[src/rtl/fp_add_arbiter_pkg.sv]
// Shared types and helpers for the fp_add arbiter.
// Optional feature macro: FP_ARB_RSP_REG_EN (registered response outputs).
// FP_ADD_LAT supplies the default adder latency when not set by the build.

`ifndef FP_ADD_LAT
`define FP_ADD_LAT 4
`endif

package fp_add_arbiter_pkg;

    // Default pipeline depth of the shared adder.
    localparam int FP_ADD_LAT_DEFAULT = `FP_ADD_LAT;

    // Arbiter states: open arbitration, or serving one requester's burst.
    typedef enum logic {
        ARB  = 1'b0,
        LOCK = 1'b1
    } arb_state_t;

    // Circular increment of a requester index.
    function automatic int wrap_inc(input int idx, input int n);
        return (idx + 1 >= n) ? 0 : idx + 1;
    endfunction

endpackage

[src/rtl/fp_add_arbiter_rr_picker.sv]
// Combinational circular priority encoder: first request at or after ptr.

module fp_add_arbiter_rr_picker #(
    parameter int N     = 4,
    parameter int IDX_W = 2
) (
    input  logic [N-1:0]     req,
    input  logic [IDX_W-1:0] ptr,
    output logic [N-1:0]     gnt,
    output logic [IDX_W-1:0] idx,
    output logic             found
);

    int               sum;
    logic [IDX_W-1:0] cand;

    // Walk the requests starting at ptr, wrapping, and keep the first hit.
    always_comb begin
        gnt   = '0;
        idx   = '0;
        found = 1'b0;
        sum   = 0;
        cand  = '0;
        for (int k = 0; k < N; k++) begin
            sum = int'(ptr) + k;
            if (sum >= N) begin
                sum = sum - N;
            end
            cand = IDX_W'(sum);
            if (!found && req[cand]) begin
                found     = 1'b1;
                gnt[cand] = 1'b1;
                idx       = cand;
            end
        end
    end

endmodule

[src/rtl/fp_add_arbiter.sv]
// Shares one pipelined fp_add among NUM_REQ requesters. Round-robin grant
// with burst locking; a tag pipeline of FP_LAT slots routes each result back
// to its issuer exactly FP_LAT cycles after issue.
// Optional feature macro: FP_ARB_RSP_REG_EN adds a response register stage.

module fp_add_arbiter
    import fp_add_arbiter_pkg::*;
#(
    parameter int NUM_REQ = 4,
    parameter int FP_LAT  = FP_ADD_LAT_DEFAULT,
    parameter int TAG_W   = 3
) (
    input  logic                     clk,
    input  logic                     rst_n,
    input  logic [NUM_REQ-1:0]       req_val,
    input  logic [NUM_REQ*32-1:0]    req_a,
    input  logic [NUM_REQ*32-1:0]    req_b,
    input  logic [NUM_REQ-1:0]       req_sub,
    input  logic [NUM_REQ-1:0]       req_last,
    input  logic [NUM_REQ*TAG_W-1:0] req_tag,
    output logic [NUM_REQ-1:0]       req_gnt,
    output logic [31:0]              add_a,
    output logic [31:0]              add_b,
    output logic                     add_en,
    output logic                     add_sub,
    input  logic [31:0]              add_y,
    output logic [NUM_REQ-1:0]       rsp_val,
    output logic [31:0]              rsp_data,
    output logic [TAG_W-1:0]         rsp_tag,
    output logic                     busy
);

    localparam int ID_W = $clog2(NUM_REQ);

    typedef struct packed {
        logic             valid;
        logic [ID_W-1:0]  id;
        logic [TAG_W-1:0] tag;
    } arb_slot_t;

    arb_state_t      state_reg;
    logic [ID_W-1:0] rr_ptr_reg;
    logic [ID_W-1:0] lock_id_reg;

    logic [NUM_REQ-1:0] pick_gnt;
    logic [ID_W-1:0]    pick_idx;
    logic               pick_found;

    logic [NUM_REQ-1:0] grant_vec;
    logic [ID_W-1:0]    grant_idx;
    logic               grant_any;

    logic [31:0]      a_masked   [NUM_REQ];
    logic [31:0]      b_masked   [NUM_REQ];
    logic [TAG_W-1:0] tag_masked [NUM_REQ];
    logic [TAG_W-1:0] sel_tag;
    logic             sel_last;

    fp_add_arbiter_rr_picker #(
        .N     (NUM_REQ),
        .IDX_W (ID_W)
    ) rr_picker (
        .req   (req_val),
        .ptr   (rr_ptr_reg),
        .gnt   (pick_gnt),
        .idx   (pick_idx),
        .found (pick_found)
    );

    // Grant: round-robin pick when arbitrating, only the lock owner when locked.
    always_comb begin
        grant_vec = '0;
        grant_idx = lock_id_reg;
        grant_any = 1'b0;
        if (rst_n) begin
            if (state_reg == ARB) begin
                grant_vec = pick_gnt;
                grant_idx = pick_idx;
                grant_any = pick_found;
            end else if (req_val[lock_id_reg]) begin
                grant_vec[lock_id_reg] = 1'b1;
                grant_any              = 1'b1;
            end
        end
    end

    assign req_gnt = grant_vec;

    // Per-requester operand slices masked by the one-hot grant.
    generate
        for (genvar gi = 0; gi < NUM_REQ; gi++) begin : g_mask
            assign a_masked[gi]   = grant_vec[gi] ? req_a[gi*32 +: 32] : 32'h0;
            assign b_masked[gi]   = grant_vec[gi] ? req_b[gi*32 +: 32] : 32'h0;
            assign tag_masked[gi] = grant_vec[gi] ? req_tag[gi*TAG_W +: TAG_W] : '0;
        end
    endgenerate

    // OR-reduce the masked slices into the single adder port.
    always_comb begin
        add_a   = 32'h0;
        add_b   = 32'h0;
        sel_tag = '0;
        for (int i = 0; i < NUM_REQ; i++) begin
            add_a   = add_a | a_masked[i];
            add_b   = add_b | b_masked[i];
            sel_tag = sel_tag | tag_masked[i];
        end
    end

    assign add_en   = grant_any;
    assign add_sub  = |(req_sub & grant_vec);
    assign sel_last = |(req_last & grant_vec);

    // Arbitration state: enter LOCK on a non-final grant, advance pointer past
    // the requester whose single op or burst just finished.
    always_ff @(posedge clk or negedge rst_n) begin
        if (!rst_n) begin
            state_reg   <= ARB;
            rr_ptr_reg  <= '0;
            lock_id_reg <= '0;
        end else if (grant_any) begin
            case (state_reg)
                ARB: begin
                    if (!sel_last) begin
                        state_reg   <= LOCK;
                        lock_id_reg <= grant_idx;
                    end else begin
                        rr_ptr_reg <= ID_W'(wrap_inc(int'(grant_idx), NUM_REQ));
                    end
                end
                LOCK: begin
                    if (sel_last) begin
                        state_reg  <= ARB;
                        rr_ptr_reg <= ID_W'(wrap_inc(int'(lock_id_reg), NUM_REQ));
                    end
                end
                default: state_reg <= ARB;
            endcase
        end
    end

    arb_slot_t        slot_reg [FP_LAT];
    logic [FP_LAT-1:0] slot_valid_vec;

    // Slot 0 captures the op issued this cycle (or an empty slot).
    always_ff @(posedge clk or negedge rst_n) begin
        if (!rst_n) begin
            slot_reg[0] <= '0;
        end else begin
            slot_reg[0].valid <= grant_any;
            slot_reg[0].id    <= grant_idx;
            slot_reg[0].tag   <= sel_tag;
        end
    end

    // Remaining slots shift unconditionally, tracking the adder pipeline.
    generate
        for (genvar gi = 1; gi < FP_LAT; gi++) begin : g_shift
            always_ff @(posedge clk or negedge rst_n) begin
                if (!rst_n) begin
                    slot_reg[gi] <= '0;
                end else begin
                    slot_reg[gi] <= slot_reg[gi-1];
                end
            end
        end
        for (genvar gi = 0; gi < FP_LAT; gi++) begin : g_valid
            assign slot_valid_vec[gi] = slot_reg[gi].valid;
        end
    endgenerate

    arb_slot_t          out_slot;
    logic [NUM_REQ-1:0] rsp_val_comb;
    logic [31:0]        rsp_data_comb;

    assign out_slot = slot_reg[FP_LAT-1];

    generate
        for (genvar gi = 0; gi < NUM_REQ; gi++) begin : g_rsp
            assign rsp_val_comb[gi] = out_slot.valid && (out_slot.id == ID_W'(gi));
        end
    endgenerate

    // Adder output is not ours during reset; hold the data bus at zero then.
    assign rsp_data_comb = rst_n ? add_y : 32'h0;

`ifdef FP_ARB_RSP_REG_EN
    logic [NUM_REQ-1:0] rsp_val_reg;
    logic [31:0]        rsp_data_reg;
    logic [TAG_W-1:0]   rsp_tag_reg;

    // Output register stage for the response.
    always_ff @(posedge clk or negedge rst_n) begin
        if (!rst_n) begin
            rsp_val_reg  <= '0;
            rsp_data_reg <= 32'h0;
            rsp_tag_reg  <= '0;
        end else begin
            rsp_val_reg  <= rsp_val_comb;
            rsp_data_reg <= rsp_data_comb;
            rsp_tag_reg  <= out_slot.tag;
        end
    end

    assign rsp_val  = rsp_val_reg;
    assign rsp_data = rsp_data_reg;
    assign rsp_tag  = rsp_tag_reg;
    assign busy     = (|slot_valid_vec) || (state_reg == LOCK) || (|rsp_val_reg);
`else
    assign rsp_val  = rsp_val_comb;
    assign rsp_data = rsp_data_comb;
    assign rsp_tag  = out_slot.tag;
    assign busy     = (|slot_valid_vec) || (state_reg == LOCK);
`endif

endmodule

[config.mk]
export PLATFORM = ihp-sg13g2
export DESIGN_NAME = fp_add_arbiter
export DESIGN_NICKNAME = d
export VERILOG_FILES = /design/src/rtl/fp_add_arbiter_pkg.sv /design/src/rtl/fp_add_arbiter_rr_picker.sv /design/src/rtl/fp_add_arbiter.sv
export SDC_FILE = /design/constraint.sdc
export NUM_CORES = 1
export LEC_CHECK = 0
export BUFFER_PORTS_ARGS = -buffer_cell sg13g2_buf_2
export CAP_MARGIN = 5
export CORE_ASPECT_RATIO = 2
export CORE_MARGIN = 25
export CORE_UTILIZATION = 34
export DETAILED_ROUTE_END_ITERATION = 8
export GPL_TIMING_DRIVEN = 0
export PLACE_DENSITY = 0.93
export SYNTH_ARGS = -nofsm -noshare
export SYNTH_HDL_FRONTEND = slang
export SYNTH_HIERARCHICAL = 1
export SYNTH_SLANG_ARGS = --single-unit
[constraint.sdc]
create_clock -name clk -period 1.9 [get_ports clk]
set_clock_uncertainty 0.05 [all_clocks]
set_input_delay 0.19 -clock clk [delete_from_list [all_inputs] [get_ports clk]]
set_output_delay 0.19 -clock clk [all_outputs]
set_load 0.005 [all_outputs]
---- Word level (Yosys, flattened, before mapping) ----
Index checks and enable logic that the tools add are counted.
cells by class
  add/sub/neg operators ................... 9
  magnitude comparators ................... 16
  equal/unequal tests ..................... 5
  mux-type cells .......................... 63
  bitwise operators ....................... 16
  reduce and logical (&&, ||, !) cells .... 22
operators by type and width
  operator                                                                number
  32-bit two-way mux                                                      9
  32-bit OR                                                               6
  2-bit two-way mux                                                       14
  4-bit two-way mux                                                       7
  1-bit two-way mux                                                       18
  3-bit >= comparator (second input constant)                             5
  2-bit by 3-bit < comparator with 1-bit output (second input constant)   5
  1-bit logical AND                                                       12
  3-bit two-way mux                                                       4
  4-bit OR                                                                3
  4-bit OR reduction                                                      3
  1-bit binary-select mux with 2-bit select                               5
  1-bit demux with 2-bit select                                           5
  2-bit by 1-bit >= comparator with 1-bit output (second input constant)  5
  2-bit by 1-bit adder with 3-bit output (second input constant)          3
  3-bit OR                                                                3
  4-bit AND                                                               2
  2-bit by 1-bit subtractor with 2-bit output (second input constant)     4
  2-bit by 2-bit adder with 3-bit output (second input constant)          2
  3-bit AND reduction                                                     2
  2-bit equality test (second input constant)                             2
  2-bit one-hot mux with 2 select lines                                   1
  2-bit by 3-bit >= comparator with 1-bit output (second input constant)  1
  1-bit logical NOT                                                       3
  6 further kinds                                                         7
word-level totals
  register bits ........................... 29
  bits of input ports ..................... 314
  output and inout bits ................... 110
  logic and storage cells ................. 146

---- Depth between registers and ports, before layout ----
Gate-level depths: netlist of the first run.
  depth after elaboration ................. 21
  depth in mapped cells ................... 12
  mapped depth without buffers ............ 8

---- Cells and area by module ----
The synthesis of the first run kept the hierarchy.
modules (own cells, without submodules)
  module                    instances  cells each  area an instance (um2)  seq. area each (um2)
  fp_add_arbiter            1          354         4,558.0                 1,420.7
  fp_add_arbiter_rr_picker  1          35          317.5                   0.0

---- Worst setup path before layout of the first run ----
Ideal clock, no wire load.
  path kind ............................... reg2out
  start ................................... reg rr_ptr_reg[1]
  end ..................................... out add_b[14]
  data arrival time ....................... 1.144 ns
  data required time ...................... 1.660 ns
  slack ................................... 0.516 ns
  cell stages (with the launch flop) ...... 13
  buffers on the path ..................... 4
  path through ............................ dfrbpq_1 > buf_8 > nand2_1 > nand2_1 > a221oi_1 > nand2b_1 > o21ai_1 > and2_1 > buf_2 > buf_4 > buf_2 > a22oi_1 > nand2_1
between the ends
  cells in the longest elaborated chain, start to end .. 20
RTL lines
  item                                                                                             RTL line                        text
  from (decl)                                                                                      fp_add_arbiter.sv:42            logic [ID_W-1:0] rr_ptr_reg;
  from (signal assigned)                                                                           fp_add_arbiter.sv:128           rr_ptr_reg <= ID_W'(wrap_inc(int'(grant_idx), NUM_REQ));
  from (signal assigned)                                                                           fp_add_arbiter.sv:134           rr_ptr_reg <= ID_W'(wrap_inc(int'(lock_id_reg), NUM_REQ));
  parallel branches: the longest is 13 deep, another holds 2-bit by 1-bit adder with 3-bit output  n/a
  4-bit two-way mux *                                                                              fp_add_arbiter_rr_picker.sv:30  if (!found && req[cand]) begin
  net pick_gnt[1]                                                                                  fp_add_arbiter.sv:45            logic [NUM_REQ-1:0] pick_gnt;
  4-bit two-way mux *                                                                              fp_add_arbiter.sv:76            if (state_reg == ARB) begin
  4-bit two-way mux *                                                                              fp_add_arbiter.sv:75            if (rst_n) begin
  32-bit two-way mux *                                                                             fp_add_arbiter.sv:93            assign b_masked[gi] = grant_vec[gi] ? req_b[gi*32 +: 32] : 32'h0;
  32-bit OR * (3 in series)                                                                        fp_add_arbiter.sv:105           add_b = add_b | b_masked[i];
  to (decl)                                                                                        fp_add_arbiter.sv:23            output logic [31:0] add_b,
Mark *: on every way through the listed nets, which the timed path passes. The select of a mux whose other input is x is not followed.

---- Final worst setup path of the first run ----
  start ................................... reg rr_ptr_reg[1]
  end ..................................... out add_b[5]
RTL lines
  item                                                                                             RTL line
  parallel branches: the longest is 13 deep, another holds 2-bit by 1-bit adder with 3-bit output  n/a
  4-bit two-way mux *                                                                              fp_add_arbiter_rr_picker.sv:30
  net pick_gnt[3]                                                                                  fp_add_arbiter.sv:45
  4-bit two-way mux *                                                                              fp_add_arbiter.sv:76
  4-bit two-way mux *                                                                              fp_add_arbiter.sv:75
  32-bit two-way mux *                                                                             fp_add_arbiter.sv:93
  32-bit OR *                                                                                      fp_add_arbiter.sv:105
Marked as above.

==> qor.csv, run 1 <==
metric,value,unit
run status,finished clean,
syn nets,703,
register area,1420,sq um
Metal4 wire length,2420,um
Critical Path Start Type,flip-flop,
worst-skew pair later-pin latency,0.16,ns
grt total ovfl,0,
crit-path max FO,8,
post-synthesis mux area share,3.01,%
Global Route Usage Sum,14.3,%
PortBufs,423,
initial core utilization,34.9,%
CP peak stage delay,0.21,ns
Critical Path AT,1.63,ns
mapped cell area,4880,sq um
overall routed net length,32800,um
diodes inserted,0,
CP endpoint kind,output port,
Period minus WS final,1.87,ns
FF-to-FF path depth,12,
vias in the first global route,4968,
PD cells,398,nW/um^2
Synth Register Bits,29,
Tapcells,0,
fin util,72.1,%
Setup-failing EPs final,0,
WL Metal2,16200,um
setup TNS,0,ns
largest family of logic cells by synthesized area,compound AO/OA/AOI/OAI gates,
CTS hold repair buffers,0,
min-delay src,slot_reg[12]$_DFF_PN0_,
P_sw,1.26,mW
"CP delay by family, top",buffers and inverters,
count of different cell masters after synthesis,24,
Max Clk Rate,534,MHz
CP most frequent cell,buf_8,
# IOs,424,
first drt pass iteration count,4,
largest net degree at the start of global routing,9,
Pwr Total,4.00,mW
post-synthesis simple-gate area fraction,23.8,%
Final Max Slew Viols,0,
Layout Cells excl Fill,876,
Fill cells,686,
clock share of power,12.9,%
flop-to-flop setup slack,0.14,ns
worst hold endpoint,slot_reg[6]$_DFF_PN0_,
Layout area overhead,106,%
Synth Area per Inst,12.5,sq um
first-pass GRT wire length,43200,um
initial antenna violation count,0,
total clock sinks,29,
Gate power share,55.7,%
Worst Hold Depth,0,
Final Wtd Congestion,0.668,
leakage power,349,nW
clock buffer depth,2,
Crit Path Class,flip-flop to output port,
Slew headroom,91.2,%
Mapped Cells,389,
CTS Buf Count,9,
CORE AREA,14000,sq um
max layer used,Metal5,
CTS tree,done,
area of the die,29600,sq um
Slew @ Worst Pin,0.221,ns
WHS,0.140,ns
cell-internal power,2.75,mW
routed len/inst,37.5,um
Switching Fraction,31.4,%
post-synthesis xor/xnor area fraction,0.298,%
CTS Root Cell,buf_8,
CP required,1.66,ns
pins over their fanout limit,0,
drt drc,0,
origin of the critical flop-to-flop path,rr_ptr_reg[1]$_DFFE_PN0P_,
"critical path, cell by cell",buf_8 > buf_16 > nand2b_1 > nand2_1 > a221oi_1 > nand2b_1 > a21oi_2 > buf_8 > buf_2 > buf_8 > a22oi_1 > nand2_1 > buf_2,
Compound-Gate Fraction of Synth Area,34.9,%
initial DRC count,442,
capturing point of the worst reg2reg path,rr_ptr_reg[0]$_DFFE_PN0P_,
Die Wd,135,um
fin nets,1189,
max FFs per register,18,
placed cell count,852,
final hold violation count,0,
vias,5214,
die height,219,um
proportion of layout cells with a drive suffix above 1,57.2,%
yosys stat area,4880,sq um
Worst Path Buf+Inv,6,
DR WL Metal3,14000,um
Max-Cap Viols,0,
Max IR drop VDD,4120,uV
DPL Wire Length,28900,um
multi-input logic area,3060,sq um
Tightest Hold Check Type,flip-flop to flip-flop,
clock-pin slew on the worst setup and hold paths,0.02,ns
Vias per Instance,5.95,
post-synthesis sequential area ratio,29.1,%
H-tree depth,3,
post-route ant nets,0,
slowest cell on the critical path,dfrbpq_2,
RSZ-0062 raised after global routing,yes,
number of synthesis warnings,4,
Cell Rows,44,
Final Cycle Share,98.5,%
Seq pwr share,31.4,%
-- worst register-to-register path, delay by kind of cell, from the launching register on --
family	cells	stage delay (ns)
flops	1	0.21
buf+inv	4	0.35
simple gates	3	0.25
compound gates	4	0.58
mux	1	0.20
-- cell families after synthesis --
logic type	count (synthesis)
simple gates	143
flops	29
mux	7
compound gates	158
xor+xnor	1
buf+inv	51
-- metal layers --
layer,up-vias,track usage (%)
Metal1,2464,-
Metal2,2397,35.8
Metal5,-,0.124
Metal4,8,0.680
Metal3,345,21.9
-- through the flow --
stage | setup WS, ns | area (sq um)
after CTS | -0.00409 | 9510
after global routing | -0.0769 | 10100
after global placement | 0.107 | 8720
after detailed placement | -0.365 | 9010
after floorplan | 0.516 | 4880
final | 0.0282 | 10100
-- timing repair --
item | CTS | global route
setup buffers | 3 | 12
pin swaps | 2 | 32
cloned | 0 | 0
endpoints found under the setup margin | 64 | 64
resized for setup | 63 | 55
-- final cells by class --
type / instances / share of cell area, %
timing repair buffer: 478 / 47.0
multi-input combinational: 309 / 30.4
clock buffer: 9 / 2.11
sequential: 29 / 14.1
clock inverter: 3 / 0.162
inverter: 10 / 0.558
buffer: 38 / 5.62
-- cell usage after synthesis (all sizes together) --
library cell	n	area, sq um
a21o	2	25.4
a21oi	7	63.5
a221oi	2	29.0
a22oi	140	1520
and2	38	345
and3	2	25.4
buf	41	377
dfrbpq	29	1420
inv	10	54.4
mux2	6	109
mux4	1	38.1
nand2	79	573
nand2b	10	90.7
nand3	2	18.1
nand4	2	21.8
nor2	3	21.8
nor3	4	36.3
nor4	1	10.9
o21ai	7	63.5
or2	2	18.1
xor2	1	14.5
-- how the worst max path moves through the flow --
| stage | endpoint | from | cells past startpoint | slack, ns |
|---|---|---|---|---|
| after detailed placement | add_b[13] | rr_ptr_reg[1]$_DFFE_PN0P_ | 16 | -0.37 |
| final | add_b[5] | rr_ptr_reg[1]$_DFFE_PN0P_ | 13 | 0.03 |
| after CTS | add_b[25] | rr_ptr_reg[1]$_DFFE_PN0P_ | 13 | -0.004 |
| after global placement | add_b[25] | rr_ptr_reg[1]$_DFFE_PN0P_ | 12 | 0.11 |
| after global routing | add_b[5] | rr_ptr_reg[1]$_DFFE_PN0P_ | 13 | -0.08 |
| after floorplan | add_b[14] | rr_ptr_reg[1]$_DFFE_PN0P_ | 12 | 0.52 |
-- power groups by stage --
stage | combinational, mW | sequential, mW | clock, mW
after floorplan | 0.838 | 1.22 | 0
after global placement | 1.72 | 1.25 | 0
after detailed placement | 1.84 | 1.26 | 0
after CTS | 1.97 | 1.25 | 0.520
after global routing | 2.39 | 1.27 | 0.544
final | 2.23 | 1.26 | 0.516
-- cells in the final DEF (no fill, tap or decap), types with 12 or more instances in the layout --
cell type | synthesis | final
and2_1 | 38 | 35
buf_8 | 3 | 27
nand2_1 | 79 | 75
buf_1 | 27 | 36
inv_1 | 10 | 12
buf_4 | 2 | 12
dfrbpq_1 | 29 | 27
a22oi_1 | 140 | 140
buf_2 | 9 | 440
No activity file was read; power rests on OpenSTA's default activity.
==> run 2, diff against run 1 <==
Settings changed: MAX_ROUTING_LAYER set to Metal4.
==> run 2 against run 1 <==
Net effect: routed wire length barely moved; sequential power barely moved; clock-buffer cell count did not move; global-route usage rose by 5.5 points; highest routed layer is now Metal4.
==> qor.csv, run 2 (synthesis gave the netlist of run 1 again) <==
metric,value,unit,change
Setup-failing EPs final,0,,unchanged
origin of the critical flop-to-flop path,rr_ptr_reg[1]$_DFFE_PN0P_,,
Metal4 wire length,2030,um,-16%
PD cells,398,nW/um^2,+0.13%
initial core utilization,34.9,%,unchanged
Final Cycle Share,98.4,%,-0.10 points
CTS Root Cell,buf_8,,
leakage power,349,nW,about the same
CTS hold repair buffers,0,,unchanged
final hold violation count,0,,unchanged
Max-Cap Viols,0,,unchanged
DR WL Metal3,14200,um,+1.2%
WL Metal2,16700,um,+2.6%
drt drc,0,,unchanged
Cell Rows,44,,unchanged
fin nets,1189,,unchanged
largest net degree at the start of global routing,9,,unchanged
slowest cell on the critical path,dfrbpq_2,,
vias,5180,,-0.65%
Slew @ Worst Pin,0.218,ns,-0.00300 ns
CP endpoint kind,output port,,
setup TNS,0,ns,unchanged
pins over their fanout limit,0,,unchanged
clock buffer depth,2,,unchanged
CP peak stage delay,0.21,ns,about the same
Tightest Hold Check Type,flip-flop to flip-flop,,
# IOs,424,,unchanged
Period minus WS final,1.87,ns,-0.00191 ns
CORE AREA,14000,sq um,unchanged
first-pass GRT wire length,43500,um,+0.56%
CTS tree,done,,
Max Clk Rate,535,MHz,+0.10%
RSZ-0062 raised after global routing,yes,,
Critical Path AT,1.63,ns,about the same
max FFs per register,18,,unchanged
Layout Cells excl Fill,876,,unchanged
Tapcells,0,,unchanged
diodes inserted,0,,unchanged
Vias per Instance,5.91,,-0.65%
clock-pin slew on the worst setup and hold paths,0.02,ns,about the same
crit-path max FO,8,,unchanged
flop-to-flop setup slack,0.14,ns,about the same
Max IR drop VDD,4220,uV,+2.4%
Final Max Slew Viols,0,,unchanged
DPL Wire Length,28900,um,unchanged
Layout area overhead,106,%,about the same
vias in the first global route,4995,,+0.54%
Final Wtd Congestion,0.847,,+27%
grt total ovfl,0,,unchanged
initial antenna violation count,0,,unchanged
first drt pass iteration count,5,,+1
total clock sinks,29,,unchanged
Post-DP Area,9010,sq um,unchanged
WHS,0.140,ns,-0.000133 ns
die height,219,um,unchanged
Crit. Startpoint,rr_ptr_reg[1]$_DFFE_PN0P_,,
Crit Path Class,flip-flop to output port,,
proportion of layout cells with a drive suffix above 1,57.2,%,unchanged
post-route ant nets,0,,unchanged
final instance area,10100,sq um,about the same
FF-to-FF path depth,12,,unchanged
"critical path, cell by cell",buf_8 > buf_16 > nand2_2 > a21o_1 > a21oi_2 > nand2b_1 > o21ai_1 > and2_2 > buf_2 > buf_4 > a22oi_1 > nand2_1 > buf_2,,
initial DRC count,426,,-3.6%
most frequent cells in the layout,"buf_2, a22oi_1, nand2_1",,
run status,finished clean,,
Slew headroom,91.3,%,+0.12 points
"commonest non-fill, non-tap cell in the layout",buf_2,,
CTS Buf Count,9,,unchanged
overall routed net length,32900,um,about the same
Fill cells,686,,unchanged
Die Wd,135,um,unchanged
CP required,1.66,ns,about the same
routed len/inst,37.5,um,about the same
placed cell count,852,,unchanged
H-tree depth,3,,unchanged
CP most frequent cell,buf_2,,
area of the die,29600,sq um,unchanged
PortBufs,423,,unchanged
capturing point of the worst reg2reg path,rr_ptr_reg[0]$_DFFE_PN0P_,,
crit path to,add_b[5],,
Global Route Usage Sum,19.7,%,+5.5 points
fin util,72.1,%,about the same
worst-skew pair later-pin latency,0.16,ns,about the same
Critical Path Start Type,flip-flop,,
## run 2: changes by cell type in the layout (fill, tap and decap cells not counted)
cell,delta
buf_4,+2
buf_2,-1
buf_8,-1
## run 2: what timing repair did
action | in CTS | in global routing
endpoints found under the setup margin | 64 | 64
resized for setup | 63 | 57
setup buffers | 3 | 12
pin swaps | 2 | 33
## run 2: power breakdown
group	internal, mW	total [mW]	switching [mW]
clock	0.351	0.516	0.165
combinational	1.23	2.23	1.01
sequential	1.17	1.26	0.0901
## run 2: final cells by class
class	count	area, sq um	area share [%]
plain buffers	38	572	5.68
clock buffers	9	212	2.11
clock inverters	3	16.3	0.162
inverters	10	56.2	0.559
multi-input cells	309	3060	30.4
flip-flops and latches	29	1420	14.1
repair buffers	478	4730	47.0
## run 2: worst min-delay path by stage
stage	end	cells after the start	slack (ns)	startpoint
6_report	slot_reg[6]$_DFF_PN0_	0	0.14	slot_reg[12]$_DFF_PN0_
5_1_grt	slot_reg[6]$_DFF_PN0_	0	0.14	slot_reg[12]$_DFF_PN0_
4_1_cts	slot_reg[6]$_DFF_PN0_	0	0.14	slot_reg[12]$_DFF_PN0_
3_5_place_dp	slot_reg[6]$_DFF_PN0_	0	0.13	slot_reg[12]$_DFF_PN0_
3_3_place_gp	rsp_tag[2]$_DFF_PN0_	0	0.13	slot_reg[8]$_DFF_PN0_
2_1_floorplan	out_slot[3]$_DFF_PN0_	0	0.13	slot_reg[9]$_DFF_PN0_
## run 2: metal layers
layer	share of wire, %	GRT usage (%)
Metal2	51	36.0
Metal3	43	22.1
Metal4	6.2	0.572
Metal5	0	-
## run 2: worst max-delay path, delay by kind of cell, from the launching register on
kind / cells / cell delay, ns
DFF: 1 / 0.21
AOI/OAI and AO/OA: 4 / 0.37
and+or+nand+nor: 4 / 0.38
buffers and inverters: 5 / 0.51
## run 2: through the flow
stage               power (mW)  setup slack [ns]
finish                    4.01            0.0301
global route              4.21           -0.0784
CTS                       3.74          -0.00409
detailed placement        3.09            -0.365
global placement          2.97             0.107
floorplan                 2.06             0.516
==> run 3, diff against run 2 <==
Settings changed: CORE_MARGIN 25 to not set.
==> run 3 against run 2 <==
Net effect: the run now ends with setup timing unresolved; non-clock buffer count grew 9; utilization is 0.10 points higher; fmax is 2.3% lower; power shrank 1.3%; clock-buffer cell count unchanged; die area fell by 17%; global-route usage increased by 1.5 points; largest power group unchanged; final cell count grew 1.0%.
==> qor.csv, run 3 (synthesis gave the netlist of run 1 again) <==
metric,value,unit,change
CTS Buf Count,9,,unchanged
routed len/inst,33.4,um,-11%
clock buffer depth,2,,unchanged
Crit Path Class,flip-flop to output port,,
Max-Cap Viols,0,,unchanged
CTS Root Cell,buf_8,,
PortBufs,423,,unchanged
run status,"finished, violations left",,
CTS hold repair buffers,0,,unchanged
"CP delay by family, top",buffers and inverters,,
H-tree depth,3,,unchanged
total clock sinks,29,,unchanged
grt total ovfl,0,,unchanged
Slew @ Worst Pin,0.213,ns,-0.00537 ns
clock-pin slew on the worst setup and hold paths,0.02,ns,about the same
pins over their fanout limit,0,,unchanged
PD cells,392,nW/um^2,-1.5%
Final Cycle Share,101,%,+2.3 points
"commonest non-fill, non-tap cell in the layout",buf_2,,
Final Wtd Congestion,0.896,,+5.9%
violated checks,setup timing,,
final hold violation count,0,,unchanged
vias,5364,,+3.6%
crit-path max FO,8,,unchanged
RSZ-0062 raised after global routing,yes,,
final instance area,10100,sq um,+0.14%
CP most frequent cell,buf_16,,
DPL Wire Length,25400,um,-12%
Tapcells,0,,unchanged
Layout area overhead,107,%,
CP endpoint kind,output port,,
Worst Path Buf+Inv,8,,+3
vias in the first global route,4891,,-2.1%
CP required,1.66,ns,about the same
worst-skew pair later-pin latency,0.16,ns,about the same
Slew headroom,91.5,%,+0.21 points
Critical Path Start Type,flip-flop,,
proportion of layout cells with a drive suffix above 1,55.6,%,-1.6 points
initial core utilization,34.9,%,unchanged
initial DRC count,388,,-8.9%
CORE AREA,14000,sq um,unchanged
leakage power,348,nW,-0.46%
Global Route Usage Sum,21.2,%,+1.5 points
slowest cell on the critical path,dfrbpq_2,,
# IOs,424,,unchanged
fin util,72.2,%,+0.10 points
die height,204,um,-6.8%
Critical Path AT,1.67,ns,+0.04 ns
first drt pass iteration count,4,,-1
most frequent cells in the layout,"buf_2, a22oi_1, nand2_1",,
initial antenna violation count,0,,unchanged
Period minus WS final,1.91,ns,+0.0431 ns
Final Max Slew Viols,0,,unchanged
diodes inserted,0,,unchanged
drt drc,0,,unchanged
"critical path, cell by cell",buf_8 > buf_16 > nand2_2 > nand2_2 > a221oi_1 > nand2b_1 > o21ai_1 > buf_1 > and2_2 > buf_8 > buf_16 > buf_16 > buf_16 > a22oi_1 > nand2_1 > buf_2,,
CP peak stage delay,0.20,ns,about the same
overall routed net length,29500,um,-10%
Setup-failing EPs final,1,,+1
max FFs per register,18,,unchanged
Post-DP Area,9020,sq um,about the same
largest net degree at the start of global routing,9,,unchanged
WHS,0.142,ns,+0.00203 ns
post-route ant nets,0,,unchanged
first-pass GRT wire length,39800,um,-8.5%
Cell Rows,44,,unchanged
area of the die,24500,sq um,-17%
Max Clk Rate,523,MHz,-2.3%
Vias per Instance,6.06,,+2.5%
Die Wd,120,um,-11%
Tightest Hold Check Type,flip-flop to flip-flop,,
CTS tree,done,,
Final WS setup,-0.0130,ns,-0.0431 ns
Fill cells,668,,-2.6%
fin nets,1198,,+0.76%
setup TNS,-0.0130,ns,-0.0130 ns
Max IR drop VDD,3000,uV,-29%
## run 3: repair_timing
| action | 4_1_cts | 5_1_grt |
|---|---|---|
| setup endpoints to repair | 63 | 66 |
| pin swaps | 4 | 38 |
| setup buffers | 17 | 9 |
| gates resized for setup | 69 | 32 |
## run 3: final cells by class
cell class                      instances  area [sq um]  share of cell area, %
Inverter                               10          56.2                  0.558
Sequential cell                        29          1420                   14.1
Buffer                                 38           550                   5.45
Clock buffer                            9           212                   2.11
Clock inverter                          3          16.3                  0.162
Multi-Input combinational cell        309          3050                   30.2
Timing Repair Buffer                  487          4780                   47.4
## run 3: layer usage
metal	vias to the layer above	track usage [%]	wire length (um)
Metal5	-	-	0
Metal4	0	1.03	2640
Metal3	397	23.2	12600
Metal2	2494	38.9	14300
Metal1	2473	-	-
## run 3: path summary, 6_finish.rpt
path / start / endpoint / slack (ns) / depth (start not counted)
min: slot_reg[6]$_DFF_PN0_ / rsp_tag[0]$_DFF_PN0_ / 0.14 / 0
max reg2reg: rr_ptr_reg[1]$_DFFE_PN0P_ / rr_ptr_reg[0]$_DFFE_PN0P_ / 0.07 / 16
min in group asynchronous: rst_n / state_reg$_DFFE_PN0P_ / 0.30 / 2
max in group asynchronous: rst_n / rsp_tag[0]$_DFF_PN0_ / 1.05 / 4
min reg2reg: slot_reg[6]$_DFF_PN0_ / rsp_tag[0]$_DFF_PN0_ / 0.14 / 0
max: rr_ptr_reg[1]$_DFFE_PN0P_ / add_b[14] / -0.01 / 16
## run 3: stage by stage
step                setup slack (ns)  total power, mW  cells
finish                       -0.0130             3.95    885
global route                  -0.122             4.16    885
CTS                         -0.00850             3.75    879
detailed placement            -0.306             3.04    853
global placement               0.135             2.93    812
floorplan                      0.516             2.06    389
## run 3: report_power, final
group,switching [mW],internal (mW),total (mW)
sequential,0.0929,1.17,1.26
combinational,0.971,1.20,2.17
clock,0.171,0.351,0.522
total,1.24,2.72,3.95
